$ cat src/rtl/mnist_frame_streamer.sv
// mnist_frame_streamer: double-buffered 16x16 binary image feeder for the LGN
// MNIST classifier. It streams the front bank one byte per clock. It samples the
// classifier result at a fixed byte offset in each frame. A host can load the
// back bank and commit it without disturbing a frame that is already streaming.
// Optional build macro: FRAME_TEST_PATTERN_EN adds i_test_sel, which replaces
// the pixel stream with an 8'hAA/8'h55 alternating pattern.
module mnist_frame_streamer #(
  parameter int FRAME_BYTES    = 32,
  parameter int CAPTURE_OFFSET = 1,
  parameter int INDEX_W        = 4,
  localparam int AW            = $clog2(FRAME_BYTES)
) (
  input  logic               i_clk,
  input  logic               i_rst,
  input  logic               i_stream_en,
  input  logic               i_wr_en,
  input  logic [AW-1:0]      i_wr_addr,
  input  logic [7:0]         i_wr_data,
  input  logic               i_commit,
`ifdef FRAME_TEST_PATTERN_EN
  input  logic               i_test_sel,
`endif
  input  logic [INDEX_W-1:0] i_cls_index,
  input  logic [7:0]         i_cls_value,
  output logic               o_wr_busy,
  output logic [7:0]         o_pixel_byte,
  output logic [AW-1:0]      o_byte_idx,
  output logic               o_frame_start,
  output logic [INDEX_W-1:0] o_result_index,
  output logic [7:0]         o_result_value,
  output logic               o_result_valid,
  output logic [15:0]        o_frame_count
);

  localparam logic [AW-1:0] PTR_ZERO = AW'(0);
  localparam logic [AW-1:0] PTR_ONE  = AW'(1);
  localparam logic [AW-1:0] PTR_LAST = AW'(FRAME_BYTES - 1);
  localparam logic [AW-1:0] CAP_IDX  = AW'(CAPTURE_OFFSET);

  typedef enum logic [0:0] {
    ST_IDLE    = 1'b0,
    ST_PENDING = 1'b1
  } state_t;

  state_t               r_state;
  logic                 r_front_sel;
  logic                 r_wr_busy;
  logic [AW-1:0]        r_rd_ptr;
  logic [7:0]           r_pixel_byte;
  logic [AW-1:0]        r_byte_idx;
  logic                 r_frame_start;
  logic [INDEX_W-1:0]   r_result_index;
  logic [7:0]           r_result_value;
  logic                 r_result_valid;
  logic [15:0]          r_frame_count;

  // Bank storage is deliberately left unreset; only the select/pointer state resets.
  logic [7:0]           r_bank0 [FRAME_BYTES];
  logic [7:0]           r_bank1 [FRAME_BYTES];

  logic                 w_wrap;
  logic                 w_wr_ok;
  logic [7:0]           w_front_byte;
  logic [7:0]           w_pixel_next;

  // An enabled edge with the pointer at the last byte is the frame boundary.
  assign w_wrap  = i_stream_en && (r_rd_ptr == PTR_LAST);
  assign w_wr_ok = i_wr_en && !r_wr_busy;

  // Read the front bank at the current read pointer.
  always_comb begin
    w_front_byte = 8'h00;
    if (r_front_sel) begin
      w_front_byte = r_bank1[r_rd_ptr];
    end else begin
      w_front_byte = r_bank0[r_rd_ptr];
    end
  end

  // Choose the next pixel source: front bank or the built-in test pattern.
  always_comb begin
    w_pixel_next = w_front_byte;
`ifdef FRAME_TEST_PATTERN_EN
    if (i_test_sel) begin
      w_pixel_next = r_rd_ptr[0] ? 8'h55 : 8'hAA;
    end else begin
      w_pixel_next = w_front_byte;
    end
`endif
  end

  // Host writes go only to the back bank and are refused while a swap is pending.
  always_ff @(posedge i_clk) begin
    if (w_wr_ok) begin
      if (r_front_sel) begin
        r_bank0[i_wr_addr] <= i_wr_data;
      end else begin
        r_bank1[i_wr_addr] <= i_wr_data;
      end
    end
  end

  // Commit/swap FSM: a commit arms the swap, and the next enabled wrap performs it.
  always_ff @(posedge i_clk or posedge i_rst) begin
    if (i_rst) begin
      r_state     <= ST_IDLE;
      r_front_sel <= 1'b0;
      r_wr_busy   <= 1'b0;
    end else begin
      case (r_state)
        ST_IDLE: begin
          if (i_commit) begin
            r_state   <= ST_PENDING;
            r_wr_busy <= 1'b1;
          end
        end
        ST_PENDING: begin
          // A commit seen in the same cycle as the wrap only arms; it never swaps now.
          if (w_wrap) begin
            r_state     <= ST_IDLE;
            r_wr_busy   <= 1'b0;
            r_front_sel <= ~r_front_sel;
          end
        end
        default: begin
          r_state   <= ST_IDLE;
          r_wr_busy <= 1'b0;
        end
      endcase
    end
  end

  // Streaming datapath: pointer, registered pixel/index, result capture and frame count.
  always_ff @(posedge i_clk or posedge i_rst) begin
    if (i_rst) begin
      r_rd_ptr       <= PTR_ZERO;
      r_pixel_byte   <= 8'h00;
      r_byte_idx     <= PTR_ZERO;
      r_frame_start  <= 1'b0;
      r_result_index <= '0;
      r_result_value <= 8'h00;
      r_result_valid <= 1'b0;
      r_frame_count  <= 16'h0000;
    end else if (i_stream_en) begin
      r_rd_ptr      <= r_rd_ptr + PTR_ONE;
      r_pixel_byte  <= w_pixel_next;
      r_byte_idx    <= r_rd_ptr;
      r_frame_start <= (r_rd_ptr == PTR_ZERO);
      if (r_byte_idx == CAP_IDX) begin
        r_result_index <= i_cls_index;
        r_result_value <= i_cls_value;
        r_result_valid <= 1'b1;
      end else begin
        r_result_valid <= 1'b0;
      end
      if (w_wrap) begin
        r_frame_count <= r_frame_count + 16'd1;
      end
    end else begin
      // Stalled: everything holds except the one-cycle valid pulse.
      r_result_valid <= 1'b0;
    end
  end

  assign o_wr_busy      = r_wr_busy;
  assign o_pixel_byte   = r_pixel_byte;
  assign o_byte_idx     = r_byte_idx;
  assign o_frame_start  = r_frame_start;
  assign o_result_index = r_result_index;
  assign o_result_value = r_result_value;
  assign o_result_valid = r_result_valid;
  assign o_frame_count  = r_frame_count;

endmodule

$ cat config.mk
export PLATFORM = ihp-sg13g2
export DESIGN_NAME = mnist_frame_streamer
export DESIGN_NICKNAME = d
export VERILOG_FILES = /design/src/rtl/mnist_frame_streamer.sv
export SDC_FILE = /design/constraint.sdc
export NUM_CORES = 1
export LEC_CHECK = 0
export BUFFER_PORTS_ARGS = -buffer_cell sg13g2_buf_4
export CAP_MARGIN = 15
export CORE_UTILIZATION = 57
export DETAILED_ROUTE_END_ITERATION = 10
export PLACE_DENSITY = 0.77
export SETUP_SLACK_MARGIN = 0.1
export SYNTH_ARGS = -nofsm -noshare
export SYNTH_HDL_FRONTEND = slang
export SYNTH_SLANG_ARGS = --single-unit
$ cat constraint.sdc
create_clock -name i_clk -period 1.9 [get_ports i_clk]
set_input_delay 0.19 -clock i_clk [delete_from_list [all_inputs] [get_ports i_clk]]
set_output_delay 0.19 -clock i_clk [all_outputs]
set_load 0.05 [all_outputs]
---- After elaboration in Yosys (flattened, before gate mapping) ----
Memories as Yosys holds them, arrays and structs flattened.
Cells that the tools add are included.
Widths: inputs -> output; s select.
storage, ports and cells
  register bits after elaboration ......... 51
  latch bits .............................. 0
  bits in writable memories ............... 512
  ROM bits ................................ 0
  output and inout port bits .............. 44
  logic and storage cells ................. 44
  memories ................................ 2
memories
  name     words  width  rd ports  clocked after Yosys merged registers in  wr ports  line  text
  r_bank0  32     8      1         0                                        1         58    logic [7:0] r_bank0 [FRAME_BYTES];
  r_bank1  32     8      1         0                                        1         59    logic [7:0] r_bank1 [FRAME_BYTES];
operators by class
  add/sub/neg operators ................... 2
  multiply operators ...................... 0
  div/mod/pow operators ................... 0
  order comparisons ....................... 0
  equality and inequality tests ........... 4
  shift-type cells ........................ 0
  muxes and demuxes ....................... 15
  bitwise operators ....................... 2
  reduce and logical (&&, ||, !) cells .... 8
operator list
  cell                   count
  $add 16x1->16 const B  1
  $mux 1                 12
  $mux 8                 1
  $reduce_and 2->1       4
  $add 5x1->5 const B    1
  $eq 5x1->1 const B     1
  $eq 5x5->1 const B     1
  $logic_not 5->1        1
  $pmux 1 s2             2
  $logic_and 1x1->1      2
  $ne 2x1->1 const B     1
  $ne 2x2->1 const B     1
  $not 1->1              2
  $logic_not 1->1        1

---- Logic depth before layout (Yosys ltp) ----
Gate-level depths: netlist of run 1.
  depth in word-level cells ............... 4
  depth in mapped cells ................... 10
  depth with buffers taken out ............ 6

---- Least setup slack after synthesis of run 1 ----
Ideal clock, no wire load.
  kind .................................... register -> register
  start ................................... register r_rd_ptr[1]
  end ..................................... register r_frame_count[14], in the netlist o_frame_count[14]
  library setup time ...................... 0.130 ns
  data arrival time ....................... 1.403 ns
  setup slack ............................. 0.367 ns
  stages on the path, launching flop included .. 11
  buffers on the path ..................... 4
  clock period less this slack ............ 1.533 ns
  cell sequence ........................... dfrbpq_1 -> buf_8 -> nand4_1 -> buf_4 -> nor4_2 -> and4_1 -> buf_4 -> and4_1 -> buf_8 -> nand4_1 -> xnor2_1
on the way
  longest elaborated chain between the ends .. 3
ends and longest elaborated chain
  element                            line  text
  from (decl)                        48    logic [AW-1:0] r_rd_ptr;
  from (signal assigned)             145   r_rd_ptr <= r_rd_ptr + PTR_ONE;
  $eq 5x5->1                         67    assign w_wrap = i_stream_en && (r_rd_ptr == PTR_LAST);
  $logic_and 1x1->1                  67
  $reduce_and 2->1 (no source line)  -
  to (signal assigned)               157   r_frame_count <= r_frame_count + 16'd1;
  to (decl)                          55    logic [15:0] r_frame_count;
No other way between the ends.
A chain may end at the register's enable or synchronous reset.

---- Worst setup path after layout of run 1 ----
  start ................................... register r_rd_ptr[2]
  end ..................................... register r_pixel_byte[1], in the netlist o_pixel_byte[1]
on the way
  longest elaborated chain between the ends .. 2
  elaborated cells between the ends (all ways) .. 3
ends and longest elaborated chain
  element                                 line  text
  $mem_v2 32x8, on equally long branches  -
  $mux 8 (*)                              73    if (r_front_sel) begin
  to (signal assigned)                    146   r_pixel_byte <= w_pixel_next;
  to (decl)                               49    logic [7:0] r_pixel_byte;
Mark *: on every way between the ends. The rest lies on a longest branch, timed or not.

==> out/qor.csv, run 1 <==
metric;value;unit
ys_types;32;
synth_comb_area_leader;multiplexers;
end_kind;register;
wl_per_cell;34.7;um
fin_crit_sh;0.888;
start_kind;register;
worst_pin_slew;0.372;ns
drt_iter0_drc;836;
antenna_cells;0;
syn_to_final_growth;21.0;%
place_ws;0.197;ns
layout_min_cycle_time;1.69;ns
grt_setup_unrepaired;false;
synth_ff_type;dfrbpq_1;
synth.top_cell.area_share;0.585;
ir_drop;22.5;mV
place_area;52500;sq um
yosysTopAreaCell;dfrbpq_1;
cts_setup_buffers;0;
fin_setup_tns;0;ns
yosysWarnings;1;
power_leakage;1960;nW
dieArea;104000;sq um
rows;75;
crit_slowest_cell;mux4_1;
synth_commonest_cells;dfrbpq_1, mux2_1, buf_1, mux4_1, nor2_1;
final_area;57000;sq um
hold_class;input pin to register;
synth_compound_area_frac;0.0119;
cts_htree_levels;4;
drv_cap;0;
core;81400;sq um
cpPeakStageDelay;0.29;ns
initial_utilization;0.579;
grt_antenna_before_repair;0;
fin_ws;0.212;ns
critPathMaxFanout;8;
slew_headroom;0.852;
seq_area_frac_synth;0.585;
yosysMostFrequentCell;dfrbpq_1;
clock-root-buffer;buf_16;
grt_max_degree;17;
worstSetupPathType;register to register;
max_freq;592;MHz
skew;0.00827;ns
grt_pass1_vias;17000;
routed_wl;87100;um
drcViolationCount;0;
cts.clk_slew.worst_paths;0.03;ns
ys_seq_elements;563;
status;finished, violations left;
cp.required;2.09;ns
crit_chain;buf_2 -> buf_1 -> mux4_1 -> o21ai_1 -> a21oi_1 -> nand3_1 -> nand4_1;
die_h;323;um
final.fill_count;3228;
fanout_violations;1;
clock_path_buffers;3;
dpl.hpwl;64300;um
synth_simple_gate_area_share;0.0413;
pwr_density_cell;666;nW/um^2
multi_input_area;17900;sq um
via_per_inst;6.20;
taps;0;
place_congestion;0.462;
yosys-top-cells-area;dfrbpq_1, mux2_1, mux4_1;
grt_usage;0.110;
hold_viol;0;
regArea;27600;sq um
num_vias;15600;
dr.pass1.iters;5;
layout.nets;2536;
finalSetupViolations;0;
syn-mean-instance-area;26.7;sq um
port_buffers;73;
synth_cells;1765;
slew_violations;0;
grt_pass1_wl;131000;um
layout-drive-gt1-share;0.106;
clock_latency;0.33;ns
ios;74;
synthXorXnorAreaFrac;0.00677;
cp.arrival;1.88;ns
synth_area;47100;sq um
cts_made_buffers;88;
grt_overflow;0;
die_w;323;um
cts.sinks;563;
violations;fanout limit;
cts_tree;built;
synthMuxAreaShare;0.320;
antenna_left;0;
==> state kept, by name, indices dropped and copies added (netlist names) <==
name,count
r_bank0,256
r_bank1,256
o_frame_count,16
o_pixel_byte,8
o_result_value,8
o_byte_idx,5
r_rd_ptr,5
o_result_index,4
o_frame_start,1
o_result_valid,1
o_wr_busy,1
r_front_sel,1
r_state,1
==> repair_timing <==
item,4_1_cts,5_1_grt
resized for setup,0,1
hold buffers,2,0
hold endpoints to repair,2,0
endpoints found under the setup margin,0,16
==> final timing paths <==
kind                              startpoint                end  slack, ns  cells past startpoint
setup / recovery                 r_rd_ptr[2]    o_pixel_byte[1]       0.21                      7
setup reg to reg                 r_rd_ptr[2]    o_pixel_byte[1]       0.21                      7
hold reg to reg            o_frame_count[15]  o_frame_count[15]       0.28                      1
hold / removal                i_cls_value[6]  o_result_value[6]       0.07                      2
min in group asynchronous              i_rst        r_rd_ptr[4]       0.19                      2
max in group asynchronous              i_rst     o_result_valid       1.17                      4
==> report_power, final <==
| group | total, mW | internal [mW] | switching, mW |
|---|---|---|---|
| combinational | 8.20 | 4.71 | 3.50 |
| clock | 11.1 | 7.48 | 3.62 |
| sequential | 18.7 | 18.1 | 0.595 |
| total | 38.0 | 30.3 | 7.71 |
==> critical path, delay by kind of cell, from the launching register on <==
kind            cells  cell delay (ns)
compound gates      2             0.35
buf+inv             2             0.48
flops               1             0.25
mux                 1             0.29
simple gates        2             0.19
==> kinds of logic (layout without fill, tap and decap cells) <==
logic type	Yosys count	count (layout)
AOI/OAI and AO/OA	57	57
xor gates and xnor gates	22	22
buffers and inverters	208	446
DFF	563	563
muxes	684	684
other	1	512
and+or+nand+nor	230	230
==> metal layers <==
metal   GRT usage  vias to the layer above  routed length (um)
Metal1          -                     7956                   -
Metal2      0.262                     7364               45500
Metal3      0.182                      259               39800
Metal4   0.000736                        6                1800
Metal5          0                        -                  54
==> cell usage in the layout, fill, tap and decap left out, drive strengths merged <==
master,n
a21oi,16
buf,433
dfrbpq,563
and4,3
inv,11
nor3,9
nand2,48
nand4,12
nand3,28
and3,2
or2,3
nor2b,13
a22oi,4
dlygate4sd3,2
and2,10
o21ai,30
a221oi,7
nor2,75
mux4,133
nor4,3
xnor2,14
or3,1
tiehi,512
or4,1
nand2b,19
nand3b,3
mux2,551
xor2,8
==> area by class of cell <==
| class | instances | share of cell area |
|---|---|---|
| Sequential cell | 563 | 0.484 |
| Multi-Input combinational cell | 993 | 0.314 |
| Clock buffer | 98 | 0.0779 |
| Tie cell | 512 | 0.0652 |
| Timing Repair Buffer | 337 | 0.0584 |
| Inverter | 11 | 0.00105 |
==> per-stage QoR <==
step                      total power [mW]   util  hold slack, ns  instances
after floorplan                       24.8      -           0.275       2276
after global placement                26.8  0.646           0.274       2414
after detailed placement              26.9  0.646           0.279       2414
after CTS                             38.0  0.701         0.00284       2514
after global routing                  39.0  0.701         0.00513       2514
final                                 38.0  0.701          0.0656       2514
Note: power is estimated with default switching activity, not from simulation.
==> run 2: changes to the inputs <==
CAP_MARGIN = not set   (was 15)
CORE_UTILIZATION = 49   (was 57)
PLACE_DENSITY = 0.68   (was 0.77)
==> out/qor.csv, run 2 (same netlist as run 1, synthesis figures left out) <==
metric;value;unit
cp.required;2.12;ns
fanout_violations;1;
ios;74;
cts_htree_levels;4;
grtUsagemetal4;0.00145;
grt_overflow;0;
end_kind;register;
initial_utilization;0.497;
fin_util;0.605;
start_kind;register;
drcViolationCount;0;
via_per_inst;6.11;
dpl.hpwl;66900;um
layout_min_cycle_time;1.73;ns
final_area;57400;sq um
finalSetupViolations;0;
status;finished, violations left;
multi_input_area;17900;sq um
rows;81;
regArea;27600;sq um
power_leakage;2760;nW
skew;0.0152;ns
slew_headroom;0.834;
violations;fanout limit;
whs;0.0961;ns
cts.sinks;563;
num_vias;15500;
fin_setup_tns;0;ns
fin_crit_sh;0.910;
cp_common_cell;buf_2;
grt_usage;0.0993;
place_area;52700;sq um
worstSetupPathType;register to register;
core;94800;sq um
grt_pass1_wl;134000;um
hold_viol;0;
max_freq;579;MHz
antenna_cells;0;
antenna_left;0;
total_power;38.1;mW
clock-root-buffer;buf_16;
cts_setup_buffers;0;
pwr_density_cell;664;nW/um^2
routed_wl;90100;um
cp.arrival;1.95;ns
worst_pin_slew;0.416;ns
grt_pass1_vias;17100;
hold_class;input pin to register;
cp_top_family;buffers and inverters;
die_h;345;um
port_buffers;73;
final_common_cell;dfrbpq_1;
grt_antenna_before_repair;0;
place_congestion;0.470;
cts.clk_slew.worst_paths;0.03;ns
grt_setup_unrepaired;false;
busiest_layer;Metal2;
clock_path_buffers;3;
grtUsagemetal2;0.236;
cpPeakStageDelay;0.30;ns
ir_drop;13.9;mV
dr.pass1.iters;5;
syn_to_final_growth;21.7;%
wl_per_cell;35.5;um
cts_tree;built;
crit_slowest_cell;dfrbpq_2;
drt_iter0_drc;675;
crit_chain;buf_2 -> buf_2 -> buf_2 -> mux4_1 -> mux2_1 -> o21ai_1 -> a221oi_1 -> or2_1;
final.fill_count;4384;
die_w;345;um
slew_violations;0;
taps;0;
grt_max_degree;17;
dieArea;119000;sq um
critPathMaxFanout;7;
layout.nets;2557;
clock_latency;0.34;ns
path_buf_inv;3;
drv_cap;0;
layout-drive-gt1-share;0.111;
final_cell_mix;dfrbpq_1, mux2_1, tiehi, buf_1, mux4_1;
use_metal3;0.166;
cts_made_buffers;88;
[run 2: changes by cell type in the layout (fill, tap and decap cells not counted), sizes merged]
| cell | previous run | this run |
|---|---|---|
| dlygate4sd3 | 2 | 13 |
| buf | 433 | 443 |
[run 2: layer usage]
layer | share of wire | routed length, um | vias up
Metal4 | 0.015 | 1330 | 0
Metal2 | 0.53 | 47500 | 7349
Metal3 | 0.46 | 41300 | 165
Metal1 | - | - | 7981
Metal5 | 0 | 0 | -
[run 2: metrics by stage]
stage | worst slack [ns] | cells
5_1_grt | 0.104 | 2535
6_report | 0.172 | 2535
3_5_place_dp | 0.0704 | 2424
3_3_place_gp | 0.0665 | 2424
2_1_floorplan | 0.367 | 2276
4_1_cts | 0.172 | 2534
[run 2: timing repair]
action | CTS | global route
cloned | 0 | 0
gates resized for setup | 1 | 3
hold buffers | 12 | 1
endpoints found under the setup margin | 4 | 58
endpoints found under the hold margin | 13 | 1
[run 2: worst paths after layout]
kind	startpoint	endpoint	slack, ns	depth (start not counted)
min in group asynchronous	i_rst	r_state	0.20	2
hold / removal	i_wr_data[6]	r_bank1[26][6]	0.1	2
max in group asynchronous	i_rst	r_rd_ptr[1]	1.15	4
setup reg to reg	r_rd_ptr[1]	o_pixel_byte[3]	0.17	8
hold reg to reg	o_frame_count[15]	o_frame_count[15]	0.28	1
setup / recovery	r_rd_ptr[1]	o_pixel_byte[3]	0.17	8
[run 2: area by class of cell]
type / count / share of cell area
clock buffer: 98 / 0.0775
inverter: 11 / 0.00104
multi-input combinational: 993 / 0.312
sequential: 563 / 0.481
tie: 512 / 0.0648
timing repair buffer: 358 / 0.0641
[run 2: report_power, final]
part,switching (mW),internal (mW)
sequential,0.655,18.1
combinational,3.47,4.76
clock,3.66,7.48
total,7.78,30.3
==> run 3: changes to the inputs <==
ABC_AREA = 1   (was not set)
==> out/qor.csv, run 3 <==
metric;value;unit
status;finished, violations left;
violations;fanout limit;
finalSetupViolations;0;
start_kind;register;
clock_path_buffers;3;
antenna_left;0;
fin_crit_sh;0.917;
pwr_density_cell;621;nW/um^2
final.fill_count;5035;
syn_to_final_growth;21.1;%
grt_antenna_before_repair;0;
layout-drive-gt1-share;0.0767;
die_h;348;um
seq_area_frac_synth;0.575;
yosys-top-cells-area;dfrbpq_1, nand2_1, o21ai_1;
taps;0;
cts_made_buffers;88;
antenna_cells;0;
place_ws;0.0365;ns
die_w;348;um
routed_wl;110000;um
dieArea;121000;sq um
syn-mean-instance-area;16.1;sq um
end_kind;register;
place_congestion;0.498;
initial_utilization;0.496;
final_cell_mix;nand2_1, dfrbpq_1, o21ai_1, tiehi, buf_1;
regArea;27600;sq um
cp.required;2.12;ns
grt_overflow;0;
hold_class;input pin to register;
fanout_violations;1;
cp.arrival;1.96;ns
hold_viol;0;
fin_ws;0.158;ns
fin_setup_tns;0;ns
grt_setup_unrepaired;true;
port_buffers;73;
grt_usage;0.117;
wl_per_cell;29.1;um
ir_drop;13.1;mV
drt_iter0_drc;1425;
multi_input_area;17400;sq um
clock_latency;0.34;ns
cts_htree_levels;4;
rows;82;
cts.sinks;563;
synth_ff_type;dfrbpq_1;
clock-root-buffer;buf_16;
worstSetupPathType;register to register;
via_per_inst;5.95;
fin_util;0.600;
synth.top_cell.area_share;0.575;
yosysWarnings;1;
slew_headroom;0.825;
cts_tree;built;
layout.nets;3804;
critPathMaxFanout;8;
max_freq;574;MHz
yosysMostFrequentCell;nand2_1;
cts.clk_slew.worst_paths;0.02;ns
final_area;58100;sq um
synth_area;48000;sq um
grt_pass1_vias;22500;
layout_min_cycle_time;1.74;ns
drv_cap;0;
ios;74;
drcViolationCount;0;
slew_violations;0;
worst_pin_slew;0.439;ns
ys_seq_elements;563;
dr.pass1.iters;4;
grt_pass1_wl;164000;um
synth_cells;2984;
ys_types;30;
yosysTopAreaCell;dfrbpq_1;
cts_setup_buffers;0;
final_common_cell;nand2_1;
place_area;53300;sq um
core;96900;sq um
power_leakage;2760;nW
grt_max_degree;17;
synth_commonest_cells;nand2_1, dfrbpq_1, o21ai_1, nor2_1, buf_1;
dpl.hpwl;84300;um
num_vias;22500;
skew;0.00793;ns
## run 3: changes by cell type after synthesis, sizes merged, moves of 69 or more
| cell | change |
|---|---|
| a22oi | +103 |
| o21ai | +499 |
| mux2 | -539 |
| nor2 | +88 |
| nand3 | +69 |
| nor2b | +94 |
| buf | +100 |
| nand2 | +846 |
| mux4 | -133 |
| a21oi | +78 |
## run 3: layout make-up
cell class | count | area share
clock buffers | 98 | 0.0765
inverters | 56 | 0.00546
multi-input cells | 2067 | 0.299
flip-flops and latches | 563 | 0.475
tie cells | 512 | 0.0639
repair buffers | 486 | 0.0803
## run 3: cell families (layout without fill, tap and decap cells)
family,after synthesis,count (layout),share of synthesized area
AND/OR/NAND/NOR,1302,1302,0.208
AO/OA/AOI/OAI,735,735,0.143
flip-flops,563,563,0.575
buffers and inverters,353,640,0.0640
XOR/XNOR,18,18,0.00544
multiplexers,12,12,0.00454
other,1,512,0.000151
## run 3: power breakdown
group	total, mW	switching, mW	internal (mW)
Combinational	6.63	4.52	2.11
Sequential	18.3	0.569	17.7
Clock	11.2	3.67	7.48
## run 3: critical path, cell delays in order, from the launching register on
cell	delay, ns
dfrbpq_1	0.27
buf_4	0.18
nor2_2	0.06
buf_8	0.11
buf_8	0.09
buf_1	0.15
nand2_1	0.06
nand3_1	0.09
nor3_1	0.10
nor2_1	0.06
nand2_2	0.07
nand2_1	0.14
nand2_1	0.07
nand2_1	0.06
nand2_1	0.04
nand2_1	0.05
## run 3: layer usage
layer	up-vias	wire, um	global-route usage
Metal1	11300	-	-
Metal2	10500	53900	0.275
Metal3	685	50700	0.195
Metal4	8	5240	0.00449
Metal5	-	70	0
## run 3: worst paths after layout
path | depth (start not counted) | from | slack (ns) | endpoint
max | 15 | r_rd_ptr[0] | 0.16 | o_pixel_byte[2]
min | 2 | i_stream_en | 0.06 | r_rd_ptr[0]
max reg2reg | 15 | r_rd_ptr[0] | 0.16 | o_pixel_byte[2]
min reg2reg | 2 | r_bank0[11][4] | 0.28 | r_bank0[11][4]
max in group asynchronous | 4 | i_rst | 1.16 | o_frame_count[5]
min in group asynchronous | 2 | i_rst | 0.25 | r_state
## run 3: per-stage QoR
step	power, mW	cells	hold slack [ns]
2_1_floorplan	22.1	3495	0.266
3_3_place_gp	24.7	3672	0.272
3_5_place_dp	24.8	3672	0.279
4_1_cts	35.9	3782	0.00114
5_1_grt	37.1	3782	0.0350
6_report	36.1	3782	0.0611
## run 3: repair_timing
action	in CTS	in global routing
hold buffers	12	1
gates resized for setup	2	33
pin swaps	0	2
hold endpoints to repair	13	1
endpoints found under the setup margin	5	8
